[config.mk]
export PLATFORM = asap7
export DESIGN_NAME = mlu_serial_flat
export DESIGN_NICKNAME = d
export VERILOG_FILES = /design/src/rtl/mlu_serial_if.sv /design/src/rtl/mlu_serial.sv /design/src/flat_wrapper.sv
export SDC_FILE = /design/constraint.sdc
export NUM_CORES = 1
export LEC_CHECK = 0
export BUFFER_PORTS_ARGS = -buffer_cell BUFx2_ASAP7_75t_R
export CORE_UTILIZATION = 38
export CORNER = BC
export CTS_BUF_LIST = BUFx16f_ASAP7_75t_R
export DETAILED_ROUTE_END_ITERATION = 8
export GPL_TIMING_DRIVEN = 0
export PLACE_DENSITY_LB_ADDON = 0.05
export REMOVE_ABC_BUFFERS = 1
export SYNTH_ARGS = -nofsm -noshare
export SYNTH_HDL_FRONTEND = slang
export SYNTH_SLANG_ARGS = --single-unit
[constraint.sdc]
# times in ps, capacitances in fF
create_clock -name CLK -period 230 [get_ports CLK]
set_input_delay 34.5 -clock CLK [delete_from_list [all_inputs] [get_ports CLK]]
set_output_delay 34.5 -clock CLK [all_outputs]
set_load 2 [all_outputs]
[src/rtl/mlu_serial_if.sv]
// mlu_serial_if: bundles the control-unit request/response signals and the
// nibble-wide link to the combinational mlu_slice into one interface.
// The "slave" side is the sequencer. The "master" side is its environment:
// the control unit together with the slice, which drives SLICE_OUT back.
interface mlu_serial_if #(
    parameter int WIDTH = 32
);
    logic             START;
    logic [2:0]       OP;
    logic [WIDTH-1:0] A;
    logic [WIDTH-1:0] B;
    logic             BUSY;
    logic             DONE;
    logic [WIDTH-1:0] OUT;
    logic             ZERO;
    logic             CARRY;
    logic             OVERFLOW;
    logic [3:0]       SLICE_A;
    logic [3:0]       SLICE_B;
    logic [2:0]       SLICE_OP;
    logic             SLICE_C_IN;
    logic [7:0]       SLICE_OUT;

    modport master (
        output START, OP, A, B, SLICE_OUT,
        input  BUSY, DONE, OUT, ZERO, CARRY, OVERFLOW,
        input  SLICE_A, SLICE_B, SLICE_OP, SLICE_C_IN
    );

    modport slave (
        input  START, OP, A, B, SLICE_OUT,
        output BUSY, DONE, OUT, ZERO, CARRY, OVERFLOW,
        output SLICE_A, SLICE_B, SLICE_OP, SLICE_C_IN
    );
endinterface

[src/rtl/mlu_serial.sv]
// mlu_serial: nibble-serial sequencer for a single combinational mlu_slice.
// Latches a WIDTH-bit operation, feeds one nibble per cycle (LSB first),
// ripples the carry between cycles and assembles the result plus flags.
// WIDTH must be a multiple of 4 and at least 8.
// Optional build macro: MLU_SERIAL_OVERFLOW_EN adds a registered signed
// overflow flag; without it OVERFLOW is tied low and no logic is built.
// Opcode map shared with the slice:
//   0 NOP0, 1 ADD, 2 SUB, 3 AND, 4 OR, 5 XOR, 6 NOT, 7 NOP1.
module mlu_serial #(
    parameter int WIDTH = 32
) (
    input  logic        CLK,
    input  logic        N_RST,
    mlu_serial_if.slave bus
);

    localparam int NIB  = WIDTH / 4;
    localparam int IDXW = (NIB > 1) ? $clog2(NIB) : 1;
    localparam logic [IDXW-1:0] LAST_IDX = IDXW'(NIB - 1);

    localparam logic [2:0] MLU_ADD = 3'd1;
    localparam logic [2:0] MLU_SUB = 3'd2;

    typedef enum logic [1:0] {
        S_IDLE,
        S_RUN,
        S_DONE
    } state_t;

    state_t           r_state;
    state_t           w_nextState;
    logic [IDXW-1:0]  r_idx;
    logic [WIDTH-1:0] r_a;
    logic [WIDTH-1:0] r_b;
    logic [WIDTH-1:0] r_out;
    logic [2:0]       r_op;
    logic             r_carry;
    logic             r_zeroAcc;
    logic             r_zero;
    logic             r_carryFlag;

    logic             w_accept;
    logic             w_lastNib;
    logic             w_run;
    logic [3:0]       w_res;
    logic             w_carryNext;
    logic             w_zeroNext;
    logic             w_arith;
    logic             w_unusedSliceBit;

    // Decode the slice response for the nibble currently in flight.
    assign w_res            = bus.SLICE_OUT[3:0];
    assign w_carryNext      = bus.SLICE_OUT[5] | (bus.SLICE_OUT[4] & r_carry);
    assign w_zeroNext       = r_zeroAcc & bus.SLICE_OUT[6];
    assign w_unusedSliceBit = bus.SLICE_OUT[7];
    assign w_arith          = (r_op == MLU_ADD) || (r_op == MLU_SUB);
    assign w_run            = (r_state == S_RUN);

    // State register; an asynchronous reset aborts any operation in flight.
    always_ff @(posedge CLK or negedge N_RST) begin
        if (!N_RST) begin
            r_state <= S_IDLE;
        end else begin
            r_state <= w_nextState;
        end
    end

    // Next-state decode plus the accept and last-nibble strobes.
    always_comb begin
        w_nextState = r_state;
        w_accept    = 1'b0;
        w_lastNib   = 1'b0;
        case (r_state)
            S_IDLE: begin
                if (bus.START) begin
                    w_accept    = 1'b1;
                    w_nextState = S_RUN;
                end
            end
            S_RUN: begin
                if (r_idx == LAST_IDX) begin
                    w_lastNib   = 1'b1;
                    w_nextState = S_DONE;
                end
            end
            S_DONE: begin
                w_nextState = S_IDLE;
            end
            default: begin
                w_nextState = S_IDLE;
            end
        endcase
    end

    // Operand latch, carry ripple, result assembly and end-of-op flags.
    always_ff @(posedge CLK or negedge N_RST) begin
        if (!N_RST) begin
            r_idx       <= '0;
            r_a         <= '0;
            r_b         <= '0;
            r_op        <= '0;
            r_out       <= '0;
            r_carry     <= 1'b0;
            r_zeroAcc   <= 1'b0;
            r_zero      <= 1'b0;
            r_carryFlag <= 1'b0;
        end else if (w_accept) begin
            r_idx       <= '0;
            r_a         <= bus.A;
            r_b         <= bus.B;
            r_op        <= bus.OP;
            r_carry     <= (bus.OP == MLU_SUB);
            r_zeroAcc   <= 1'b1;
            r_zero      <= 1'b0;
            r_carryFlag <= 1'b0;
        end else if (w_run) begin
            r_out[{r_idx, 2'b00} +: 4] <= w_res;
            r_carry   <= w_carryNext;
            r_zeroAcc <= w_zeroNext;
            if (w_lastNib) begin
                r_idx       <= '0;
                r_zero      <= w_zeroNext;
                r_carryFlag <= w_arith ? w_carryNext : 1'b0;
            end else begin
                r_idx <= r_idx + 1'b1;
            end
        end
    end

`ifdef MLU_SERIAL_OVERFLOW_EN
    logic r_ovf;
    logic w_ovfNext;

    // Signed overflow from the operand sign bits and the top result nibble.
    always_comb begin
        w_ovfNext = 1'b0;
        if (r_op == MLU_ADD) begin
            w_ovfNext = (r_a[WIDTH-1] == r_b[WIDTH-1]) && (w_res[3] != r_a[WIDTH-1]);
        end else if (r_op == MLU_SUB) begin
            w_ovfNext = (r_a[WIDTH-1] != r_b[WIDTH-1]) && (w_res[3] != r_a[WIDTH-1]);
        end
    end

    // Overflow is cleared on accept and captured with the final nibble.
    always_ff @(posedge CLK or negedge N_RST) begin
        if (!N_RST) begin
            r_ovf <= 1'b0;
        end else if (w_accept) begin
            r_ovf <= 1'b0;
        end else if (w_lastNib) begin
            r_ovf <= w_ovfNext;
        end
    end

    assign bus.OVERFLOW = r_ovf;
`else
    assign bus.OVERFLOW = 1'b0;
`endif

    // Status outputs come straight from registers.
    assign bus.BUSY  = (r_state != S_IDLE);
    assign bus.DONE  = (r_state == S_DONE);
    assign bus.OUT   = r_out;
    assign bus.ZERO  = r_zero;
    assign bus.CARRY = r_carryFlag;

    // Slice inputs are selected from registered state only and held at 0 outside RUN.
    assign bus.SLICE_A    = w_run ? r_a[{r_idx, 2'b00} +: 4] : 4'd0;
    assign bus.SLICE_B    = w_run ? r_b[{r_idx, 2'b00} +: 4] : 4'd0;
    assign bus.SLICE_OP   = w_run ? r_op : 3'd0;
    assign bus.SLICE_C_IN = w_run ? r_carry : 1'b0;

endmodule
[src/flat_wrapper.sv]
// flat-port wrapper written by rule: the top's interface ports become plain ports
module mlu_serial_flat 
#(
    parameter int WIDTH = 32
)
  (CLK, N_RST, bus_START, bus_OP, bus_A, bus_B, bus_SLICE_OUT, bus_BUSY, bus_DONE, bus_OUT, bus_ZERO, bus_CARRY, bus_OVERFLOW, bus_SLICE_A, bus_SLICE_B, bus_SLICE_OP, bus_SLICE_C_IN);
  mlu_serial_if #(.WIDTH(WIDTH)) bus_i ();
  input  logic CLK;
  input  logic N_RST;
  input wire logic [$bits(bus_i.START)-1:0] bus_START;
  input wire logic [$bits(bus_i.OP)-1:0] bus_OP;
  input wire logic [$bits(bus_i.A)-1:0] bus_A;
  input wire logic [$bits(bus_i.B)-1:0] bus_B;
  input wire logic [$bits(bus_i.SLICE_OUT)-1:0] bus_SLICE_OUT;
  output wire logic [$bits(bus_i.BUSY)-1:0] bus_BUSY;
  output wire logic [$bits(bus_i.DONE)-1:0] bus_DONE;
  output wire logic [$bits(bus_i.OUT)-1:0] bus_OUT;
  output wire logic [$bits(bus_i.ZERO)-1:0] bus_ZERO;
  output wire logic [$bits(bus_i.CARRY)-1:0] bus_CARRY;
  output wire logic [$bits(bus_i.OVERFLOW)-1:0] bus_OVERFLOW;
  output wire logic [$bits(bus_i.SLICE_A)-1:0] bus_SLICE_A;
  output wire logic [$bits(bus_i.SLICE_B)-1:0] bus_SLICE_B;
  output wire logic [$bits(bus_i.SLICE_OP)-1:0] bus_SLICE_OP;
  output wire logic [$bits(bus_i.SLICE_C_IN)-1:0] bus_SLICE_C_IN;
  assign bus_i.START = bus_START;
  assign bus_i.OP = bus_OP;
  assign bus_i.A = bus_A;
  assign bus_i.B = bus_B;
  assign bus_i.SLICE_OUT = bus_SLICE_OUT;
  assign bus_BUSY = bus_i.BUSY;
  assign bus_DONE = bus_i.DONE;
  assign bus_OUT = bus_i.OUT;
  assign bus_ZERO = bus_i.ZERO;
  assign bus_CARRY = bus_i.CARRY;
  assign bus_OVERFLOW = bus_i.OVERFLOW;
  assign bus_SLICE_A = bus_i.SLICE_A;
  assign bus_SLICE_B = bus_i.SLICE_B;
  assign bus_SLICE_OP = bus_i.SLICE_OP;
  assign bus_SLICE_C_IN = bus_i.SLICE_C_IN;
  mlu_serial #(.WIDTH(WIDTH)) u_core (.CLK(CLK), .N_RST(N_RST), .bus(bus_i));
endmodule
==> flow_metrics.tcl, run 1 <==
set metrics [dict create \
    status "finished, violations left" \
    failed_checks "setup timing" \
    synthCells 552 \
    worst_slew_pin_slew_ps 145 \
    clockBufferDepth 2 \
    final_area_sq_um 99.9 \
    finalSetupTns_ps -91.7 \
    register_area_sq_um 40.9 \
    nets 858 \
    start_util_pct 39.0 \
    pin_count 127 \
    grt_max_degree 58 \
    drc_errors 0 \
    clock_latency_ps 38 \
    crit_chain "BUFx3 -> INVx1 -> AND3x4 -> OA21x2 -> AO21x1 -> BUFx3" \
    setup_viol 8 \
    setup_slack_ps -12.6 \
    n_antenna_cell 0 \
    hold_depth 2 \
    ys_seq_elements 108 \
    dpl.hpwl_microns 1120 \
    fmax_mhz 4120 \
    routedWlPerCell_microns 1.92 \
    place_congestion 0.542 \
    crit_arrival_ps 208 \
    async_flop_share_pct 100 \
    synth.distinct_cells 27 \
    synth_area_leaders "DFFASRHQNx1 52%, AO21x1 10%, NAND2x1 7.1%" \
    grt_overflow_total 0 \
    max_cap_viol_count 0 \
    synth-main-ff-cell "DFFASRHQNx1" \
    p_leak_nw 50.0 \
    cp_top_family "buffers and inverters" \
    finalHoldViolCount 0 \
    cts_root_buffer "BUFx16f" \
    grt_pass1_vias 5200 \
    end_kind "primary output" \
    htree_num_levels 3 \
    viasPerCell 6.10 \
    crit_buf_inv 3 \
    yosysSeqAreaShare_pct 52.5 \
    crit_top_cell "BUFx3" \
    worstSetupPathType "flop to primary output" \
    synth_area_per_cell_sq_um 0.141 \
    critPathMaxStageDelay_ps 45 \
    drive_gt1_share_pct 36.2 \
    slew_violations 0 \
    fin_crit_sh_pct 105 \
    crit_path_max_fanout 8 \
    fin_skew_ps 3.61 \
    cts_tree "built" \
    clk_pin_slew_ps 12 \
    fill_cells 1133 \
    grt_pass1_wl_microns 2660 \
    cts_buffers 9 \
    multi_input_area_sq_um 31.3 \
    num_vias 5425 \
    yosysTopAreaCell "DFFASRHQNx1" \
    synth_most_common_cell "DFFASRHQNx1" \
    cts.sinks 108 \
    dr.first_iter.drc_count 95 \
    cp.required_ps 196 \
    syn_area_sq_um 78.0 \
    coreArea_sq_um 200 \
    hold_class "input port to flop" \
    yosysWarnings 1 \
    firstDrtPassIters 4 \
    critical_path_depth 6 \
    port_buffers 124 \
    rows 52 \
    wl_microns 1710 \
    syn_to_final_growth_pct 28.0 \
    rsz0062_at_grt "yes" \
    placed_area_sq_um 93.6 \
    dieArea_sq_um 267 \
    die_w_microns 16.3 \
    synth_common_cells "108 x DFFASRHQNx1, 92 x AO21x1, 74 x INVx1" \
    die_height_microns 16.3 \
    slew-limit-headroom_pct 54.8 \
    ant_nets 0 \
    crit_path_start_kind "flop" \
    min_period_ps 243 \
    max-vdd-ir-drop_mv 9.37 \
    post-synth-top-area-fraction_pct 52.5 \
    critPathSlowestCell "DFFASRHQNx1" \
    r2r_cells 6 \
    p_per_area_mw_per_mm2 44400 \
    cts_hold_buffers 0 \
    track_usage_pct 7.84 \
]
-- worst paths after layout --
kind | startpoint | end | slack (ps)
max | u_core.r_state[0]$_DFFE_PN0P_ | bus_SLICE_A[0] | -13
min | bus_A[16] | u_core.r_a[16]$_DFFE_PN0P_ | 7
max reg2reg | u_core.r_state[0]$_DFFE_PN0P_ | u_core.r_b[31]$_DFFE_PN0P_ | 0.9
min reg2reg | u_core.r_carry$_DFFE_PN0P_ | u_core.r_carry$_DFFE_PN0P_ | 46
max in group asynchronous | N_RST | u_core.bus.OUT[24]$_DFFE_PN0P_ | 145
min in group asynchronous | N_RST | u_core.r_b[6]$_DFFE_PN0P_ | 8
-- layout by cell type (no fill, tap or decap) --
master         n
BUFx3         17
AND4x1         1
OA211x2       24
TIELOx1        1
OAI21x1        1
OR4x1          3
BUFx16f       12
AND2x2        38
OR3x1          3
BUFx12         1
XOR2x2         1
INVx4          3
OR4x2          1
INVx1         74
BUFx4f         4
NAND3x2        1
BUFx12f        4
INVx2          3
AOI221x1       1
OA21x2        46
NAND2x2        4
AO21x1        92
OR5x1          4
DFFASRHQNx1  108
NOR2x1        40
AND3x4         2
BUFx6f         3
INVx5          2
TIEHIx1      108
OR2x2          2
NAND2x1       59
BUFx2        115
AND3x2         1
AND3x1         6
-- per-stage QoR --
| step | setup WS (ps) | hold WS, ps | total power (W) | instances | utilization (%) |
|---|---|---|---|---|---|
| 2_1_floorplan | -94.9 | 17.6 | 0.00315 | 622 | - |
| 3_3_place_gp | -132 | 46.0 | 0.00353 | 850 | 45.9 |
| 3_5_place_dp | -81.1 | 45.1 | 0.00363 | 856 | 46.8 |
| 4_1_cts | -13.2 | 5.01 | 0.00444 | 886 | 49.6 |
| 5_1_grt | -19.3 | 6.15 | 0.00459 | 889 | 49.9 |
| 6_report | -12.6 | 6.80 | 0.00443 | 889 | 49.9 |
-- routing by layer --
metal  wire (microns)  global-route usage (%)
M2                711                    18.7
M4                132                    2.22
M6                  0                       0
M5                 79                    2.88
M7                  0                       0
M3                787                    14.8
-- worst register-to-register path, stage by stage (launching register included) --
cell and delay [ps]:
DFFASRHQNx1 45, BUFx6f 19, AND3x4 46, BUFx16f 34, BUFx16f 27, AND2x2 31
AO21x1 11
-- state kept, by name (all words and copies together) (netlist names) --
| name | cells |
|---|---|
| u_core.bus.OUT | 32 |
| u_core.r_a | 32 |
| u_core.r_b | 32 |
| u_core.r_idx | 3 |
| u_core.r_op | 3 |
| u_core.r_state | 2 |
| u_core.bus.CARRY | 1 |
| u_core.bus.ZERO | 1 |
| u_core.r_carry | 1 |
| u_core.r_zeroAcc | 1 |
-- power breakdown --
group / switching, W / total [W] / internal, W
Combinational: 0.00106 / 0.00230 / 0.00124
Clock: 0.000283 / 0.000653 / 0.000370
Sequential: 0.000239 / 0.00148 / 0.00124
-- cell type report --
type	instances	area share [%]
clock inverter	7	0.511
timing repair buffer	147	13.0
multi-input combinational	330	31.4
inverter	75	3.37
sequential	108	41.0
clock buffer	9	2.89
tap	104	3.04
tie	109	4.77
-- kinds of logic after synthesis --
family / after synthesis / share of synthesized area [%]
AO/OA/AOI/OAI: 164 / 20.3
XOR/XNOR: 1 / 0.206
buffers and inverters: 112 / 7.98
flip-flops: 108 / 52.5
other: 2 / 0.112
AND/OR/NAND/NOR: 165 / 18.9
-- repair_timing --
action | CTS | global route
hold endpoints to repair | 0 | 0
gates resized for setup | 25 | 6
setup buffers | 11 | 2
pin swaps | 0 | 2
cloned | 3 | 1
setup endpoints to repair | 81 | 25
Power figures use the tool's default switching activity.
==> run 2: changes to the inputs <==
--- a/config.mk
+++ b/config.mk
@@ -5,6 +5,7 @@
 export SDC_FILE = /design/constraint.sdc
 export NUM_CORES = 1
 export LEC_CHECK = 0
+export ABC_AREA = 1
 export BUFFER_PORTS_ARGS = -buffer_cell BUFx2_ASAP7_75t_R
 export CORE_UTILIZATION = 38
 export CORNER = BC
==> run 2 against run 1 <==
The run still ends with setup timing unresolved. Clock skew down 0.53 ps. Combinational power is 10% higher. Synthesized cell count up 16%. Sequential power down 3%. Clock power is 1% lower. Area after synthesis increased by 12%. Count of clock-buffer cells in the layout is the same. Flip-flop and latch count is the same.
==> flow_metrics.tcl, run 2 <==
set metrics [dict create \
    status "finished, violations left" \
    failed_checks "setup timing" \
    grt_pass1_vias 5856 \
    synth_area_per_cell_sq_um 0.137 \
    layout_common_cells "115 x BUFx2, 108 x DFFASRHQNx1, 108 x TIEHIx1" \
    p_per_area_mw_per_mm2 41900 \
    p_leak_nw 52.7 \
    synth_area_leaders "DFFASRHQNx1 47%, NOR2x1 10%, NAND2x1 8.7%" \
    dieArea_sq_um 295 \
    dr.first_iter.drc_count 100 \
    port_buffers 124 \
    synth.distinct_cells 25 \
    final_area_sq_um 110 \
    nets 962 \
    synthCells 639 \
    syn_area_sq_um 87.5 \
    instances_no_fill 999 \
    synthSimpleGateAreaFrac_pct 23.2 \
    hold_class "input port to flop" \
    post-synth-top-area-fraction_pct 46.8 \
    fin_hold_ws_ps 5.93 \
    drc_errors 0 \
    synth_xor_xnor_area_share_pct 0.183 \
    worstSetupPathType "flop to primary output" \
    grt_pass1_wl_microns 2980 \
    cp.required_ps 196 \
    async_flop_share_pct 100 \
    slew_violations 0 \
    clk_pin_slew_ps 13 \
    pin_count 127 \
    finalHoldViolCount 0 \
    dpl.hpwl_microns 1260 \
    setup_slack_ps -6.00 \
    ant_nets 0 \
    final_common_cell "BUFx2" \
    firstDrtPassIters 4 \
    slew-limit-headroom_pct 51.6 \
    start_util_pct 39.0 \
    synth_most_common_cell "DFFASRHQNx1" \
    drive_gt1_share_pct 24.2 \
    max-vdd-ir-drop_mv 8.89 \
    track_usage_pct 7.93 \
    htree_num_levels 3 \
    synth-main-ff-cell "DFFASRHQNx1" \
    die_height_microns 17.2 \
    yosysTopAreaCell "DFFASRHQNx1" \
    placed_area_sq_um 102 \
    synth_comb_area_leader "simple AND/OR/NAND/NOR gates" \
    crit_path_start_kind "flop" \
    viasPerCell 6.06 \
    n_antenna_cell 0 \
    fmax_mhz 4240 \
    fin_crit_sh_pct 103 \
    syn_to_final_growth_pct 25.8 \
    crit_arrival_ps 202 \
    cts_tree "built" \
    cts_root_buffer "BUFx16f" \
    rows 55 \
    cts_hold_buffers 0 \
    m3WireLength_microns 950 \
    yosysWarnings 1 \
    die_w_microns 17.2 \
    min_period_ps 236 \
    num_vias 6054 \
    wl_microns 1950 \
    clockBufferDepth 2 \
    clock_latency_ps 39 \
    grt_max_degree 61 \
    yosysSeqAreaShare_pct 46.8 \
    pre_cts_ws_ps -62.7 \
    cts_buffers 9 \
    ys_seq_elements 108 \
    max_cap_viol_count 0 \
    fin_skew_ps 3.08 \
    worst_slew_pin_slew_ps 155 \
    rsz0062_at_grt "yes" \
    dp.cells 953 \
    wl_m4_microns 131 \
    grt_overflow_total 0 \
    end_kind "primary output" \
    wl_m2_microns 783 \
    synth_compound_area_share_pct 19.8 \
    setup_viol 19 \
    routedWlPerCell_microns 1.95 \
    fill_cells 1246 \
    place_congestion 0.523 \
    cts.sinks 108 \
    maxUsedRoutingLayer "M5" \
    crit_path_max_fanout 5 \
    yosys.area_share.adder_pct 0 \
    synth_common_cells "108 x DFFASRHQNx1, 103 x NOR2x1, 102 x INVx1" \
    coreArea_sq_um 225 \
]
run 2: changes by cell type after synthesis, sizes merged, moves of 6 or more:
cell   previous run  this run
NAND2            63        95
INV              75       107
AOI21             0        42
OR2               2         8
AO21             92        71
AND3              9         1
AND2             38         3
OA21             46         4
NOR2             40       108
OAI21             1        50
OA211            24         0
run 2: layout make-up:
class	count	area, sq um	area share, %
Multi-Input combinational cell	391	38.5	34.9
Timing Repair inverter	3	0.700	0.636
Inverter	107	5.03	4.57
Tie cell	109	4.77	4.33
Timing Repair Buffer	155	13.7	12.4
Clock inverter	7	0.437	0.397
Sequential cell	108	40.9	37.2
Clock buffer	9	2.89	2.62
Tap cell	110	3.21	2.91
run 2: path summary, 6_finish.rpt:
| kind | slack, ps | from | to | cells after the start |
|---|---|---|---|---|
| max | -6 | u_core.r_idx[0]$_DFFE_PN0P_ | bus_SLICE_A[2] | 7 |
| min | 6 | bus_B[0] | u_core.r_b[0]$_DFFE_PN0P_ | 2 |
| max reg2reg | -5 | u_core.r_state[1]$_DFFE_PN0P_ | u_core.r_a[11]$_DFFE_PN0P_ | 6 |
| min reg2reg | 38 | u_core.bus.OUT[30]$_DFFE_PN0P_ | u_core.bus.OUT[30]$_DFFE_PN0P_ | 1 |
| max in group asynchronous | 145 | N_RST | u_core.r_state[0]$_DFFE_PN0P_ | 2 |
| min in group asynchronous | 6 | N_RST | u_core.r_a[28]$_DFFE_PN0P_ | 1 |
run 2: logic make-up (layout without fill, tap and decap cells):
group           Yosys count  count (layout)
compound gates          167             167
xor+xnor                  1               1
buf+inv                 140             281
flops                   108             108
other cells               2             109
simple gates            221             223
run 2: repair_timing:
item | CTS | global route
endpoints found under the setup margin | 66 | 35
setup buffers | 19 | 2
pin swaps | 6 | 11
gates resized for setup | 30 | 14
gates cloned | 6 | 4
run 2: through the flow:
step                util [%]  power, W  setup TNS (ps)
floorplan                  -   0.00333          -19729
global placement        44.8   0.00375          -27250
detailed placement      45.6   0.00374           -2082
CTS                     48.4   0.00457           -13.5
global route            49.0   0.00479           -93.2
finish                  49.0   0.00461           -67.5
run 2: critical path: stages (launching register included):
cell and delay [ps]:
DFFASRHQNx1 43, BUFx3 21, BUFx16f 18, OR2x2 24
AOI21x1 10, OAI21x1 9, NAND2x1 12, BUFx3 15
run 2: power by group:
group	internal, W	leakage, nW	switching, W
Combinational	0.00107	37.0	0.00146
Sequential	0.00122	12.5	0.000223
Clock	0.000367	3.20	0.000279
run 2: metal layers:
metal | vias to the layer above | track usage, %
M7 | - | 0
M6 | 0 | 0
M5 | 0 | 3.05
M4 | 76 | 2.03
M3 | 280 | 15.8
M2 | 3358 | 18.0
M1 | 2340 | -
==> run 3: changes to the inputs <==
--- a/config.mk
+++ b/config.mk
@@ -7,13 +7,14 @@
 export LEC_CHECK = 0
 export ABC_AREA = 1
 export BUFFER_PORTS_ARGS = -buffer_cell BUFx2_ASAP7_75t_R
-export CORE_UTILIZATION = 38
+export CORE_UTILIZATION = 40
 export CORNER = BC
-export CTS_BUF_LIST = BUFx16f_ASAP7_75t_R
+export CTS_BUF_LIST = BUFx4_ASAP7_75t_R BUFx8_ASAP7_75t_R
 export DETAILED_ROUTE_END_ITERATION = 8
 export GPL_TIMING_DRIVEN = 0
 export PLACE_DENSITY_LB_ADDON = 0.05
 export REMOVE_ABC_BUFFERS = 1
+export SETUP_SLACK_MARGIN = 2.0
 export SYNTH_ARGS = -nofsm -noshare
 export SYNTH_HDL_FRONTEND = slang
 export SYNTH_SLANG_ARGS = --single-unit
==> run 3 against run 2 <==
The flow still finishes with violations (setup timing). Critical path depth is 1 higher. Via count is 4.0% higher. Worst setup slack worse by 13 ps. Global-route usage is 0.25 points higher. Largest cell class unchanged.
==> flow_metrics.tcl, run 3 (synthesis results as in run 2) <==
set metrics [dict create \
    status "finished, violations left" \
    failed_checks "setup timing" \
    pin_count 127 \
    dieArea_sq_um 282 \
    finalSetupTns_ps -142 \
    m3WireLength_microns 919 \
    drc_errors 0 \
    final_common_cell "BUFx2" \
    p_per_area_mw_per_mm2 38500 \
    multi_input_area_sq_um 38.4 \
    min_period_ps 249 \
    finalHoldViolCount 0 \
    fmax_mhz 4010 \
    wl_microns 1890 \
    grt_pass1_wl_microns 2950 \
    fin_skew_ps 3.18 \
    cts.sinks 108 \
    grt_max_degree 75 \
    routedWlPerCell_microns 1.76 \
    dpl.hpwl_microns 1220 \
    pre_cts_ws_ps -58.6 \
    fill_cells 1212 \
    cts_buffers 9 \
    rsz0062_at_grt "yes" \
    clock_latency_ps 49 \
    ant_nets 0 \
    setup_slack_ps -19.5 \
    place_congestion 0.537 \
    clockBufferDepth 2 \
    cts_root_buffer "BUFx4" \
    nets 1041 \
    end_kind "primary output" \
    max-vdd-ir-drop_mv 10.8 \
    n_antenna_cell 0 \
    slew-limit-headroom_pct 49.1 \
    coreArea_sq_um 215 \
    slew_violations 0 \
    dr.first_iter.drc_count 71 \
    wl_m2_microns 773 \
    grt_overflow_total 0 \
    die_height_microns 16.8 \
    cts_tree "built" \
    layout_common_cells "185 x BUFx2, 108 x DFFASRHQNx1, 108 x TIEHIx1" \
    track_usage_pct 8.18 \
    grt_pass1_vias 6051 \
    worst_slew_pin_slew_ps 163 \
    port_buffers 124 \
    wl_m4_microns 138 \
    final_util_pct 53.4 \
    setup_viol 8 \
    syn_to_final_growth_pct 31.0 \
    firstDrtPassIters 3 \
    hold_class "input port to async pin" \
    p_leak_nw 55.4 \
    start_util_pct 40.7 \
    viasPerCell 5.86 \
    die_w_microns 16.8 \
    fin_hold_ws_ps 0.436 \
    crit_path_max_fanout 6 \
    instances_no_fill 1074 \
    crit_arrival_ps 215 \
    drive_gt1_share_pct 30.4 \
    dp.cells 951 \
    max_cap_viol_count 0 \
    cp.required_ps 196 \
    rows 54 \
    fin_crit_sh_pct 108 \
    crit_path_start_kind "flop" \
    register_area_sq_um 40.9 \
    htree_num_levels 3 \
    worstSetupPathType "flop to primary output" \
    clk_pin_slew_ps 23 \
    num_vias 6297 \
    r2r_cells 7 \
    r2r_slack_ps 9 \
]
## run 3: layout make-up
class	instances	area share, %
Clock inverter	2	0.114
Clock buffer	12	1.20
Inverter	107	4.34
Timing Repair Buffer	237	18.1
Multi-Input combinational cell	390	33.5
Sequential cell	108	35.7
Tap cell	108	2.75
Timing Repair inverter	1	0.127
Tie cell	109	4.16
## run 3: per-layer routing
metal | vias up | part of all wire (%) | GRT usage (%)
M5 | 0 | 3.1 | 2.06
M1 | 2494 | - | -
M6 | 0 | 0 | 0
M2 | 3452 | 41 | 19.2
M4 | 64 | 7.3 | 2.42
M7 | - | 0 | 0
M3 | 287 | 49 | 16.4
## run 3: timing repair
item,4_1_cts,5_1_grt
hold buffers,68,0
gates resized for setup,41,8
setup buffers,34,1
endpoints found under the setup margin,50,38
hold endpoints to repair,70,0
pin swaps,15,14
gates cloned,3,4
## run 3: worst paths after layout
| check | from | to |
|---|---|---|
| setup / recovery | u_core.r_idx[0]$_DFFE_PN0P_ | bus_SLICE_B[0] |
| hold / removal | N_RST | u_core.r_b[3]$_DFFE_PN0P_ |
| setup reg to reg | u_core.r_state[0]$_DFFE_PN0P_ | u_core.r_a[21]$_DFFE_PN0P_ |
| hold reg to reg | u_core.bus.ZERO$_DFFE_PN0P_ | u_core.bus.ZERO$_DFFE_PN0P_ |
| max in group asynchronous | N_RST | u_core.r_a[6]$_DFFE_PN0P_ |
| min in group CLK | bus_A[28] | u_core.r_a[28]$_DFFE_PN0P_ |
## run 3: through the flow
step	total power, W	instance area, sq um
finish	0.00441	115
global route	0.00459	115
CTS	0.00441	114
detailed placement	0.00373	102
global placement	0.00375	101
floorplan	0.00333	88.4
## run 3: report_power, final
group	internal [W]	total, W	switching (W)	leakage, nW
logic	0.00116	0.00260	0.00144	41.8
clock network	0.000147	0.000375	0.000227	1.15
registers	0.00121	0.00144	0.000232	12.5
total	0.00251	0.00441	0.00190	55.4
## run 3: critical path, cell delays in order (launching register included)
cell and delay (ps):
DFFASRHQNx1 48, BUFx12 24, BUFx12f 15, BUFx6f 15
OR2x2 17, AOI21x1 9, OAI21x1 10, NAND2x1 10
BUFx3 15
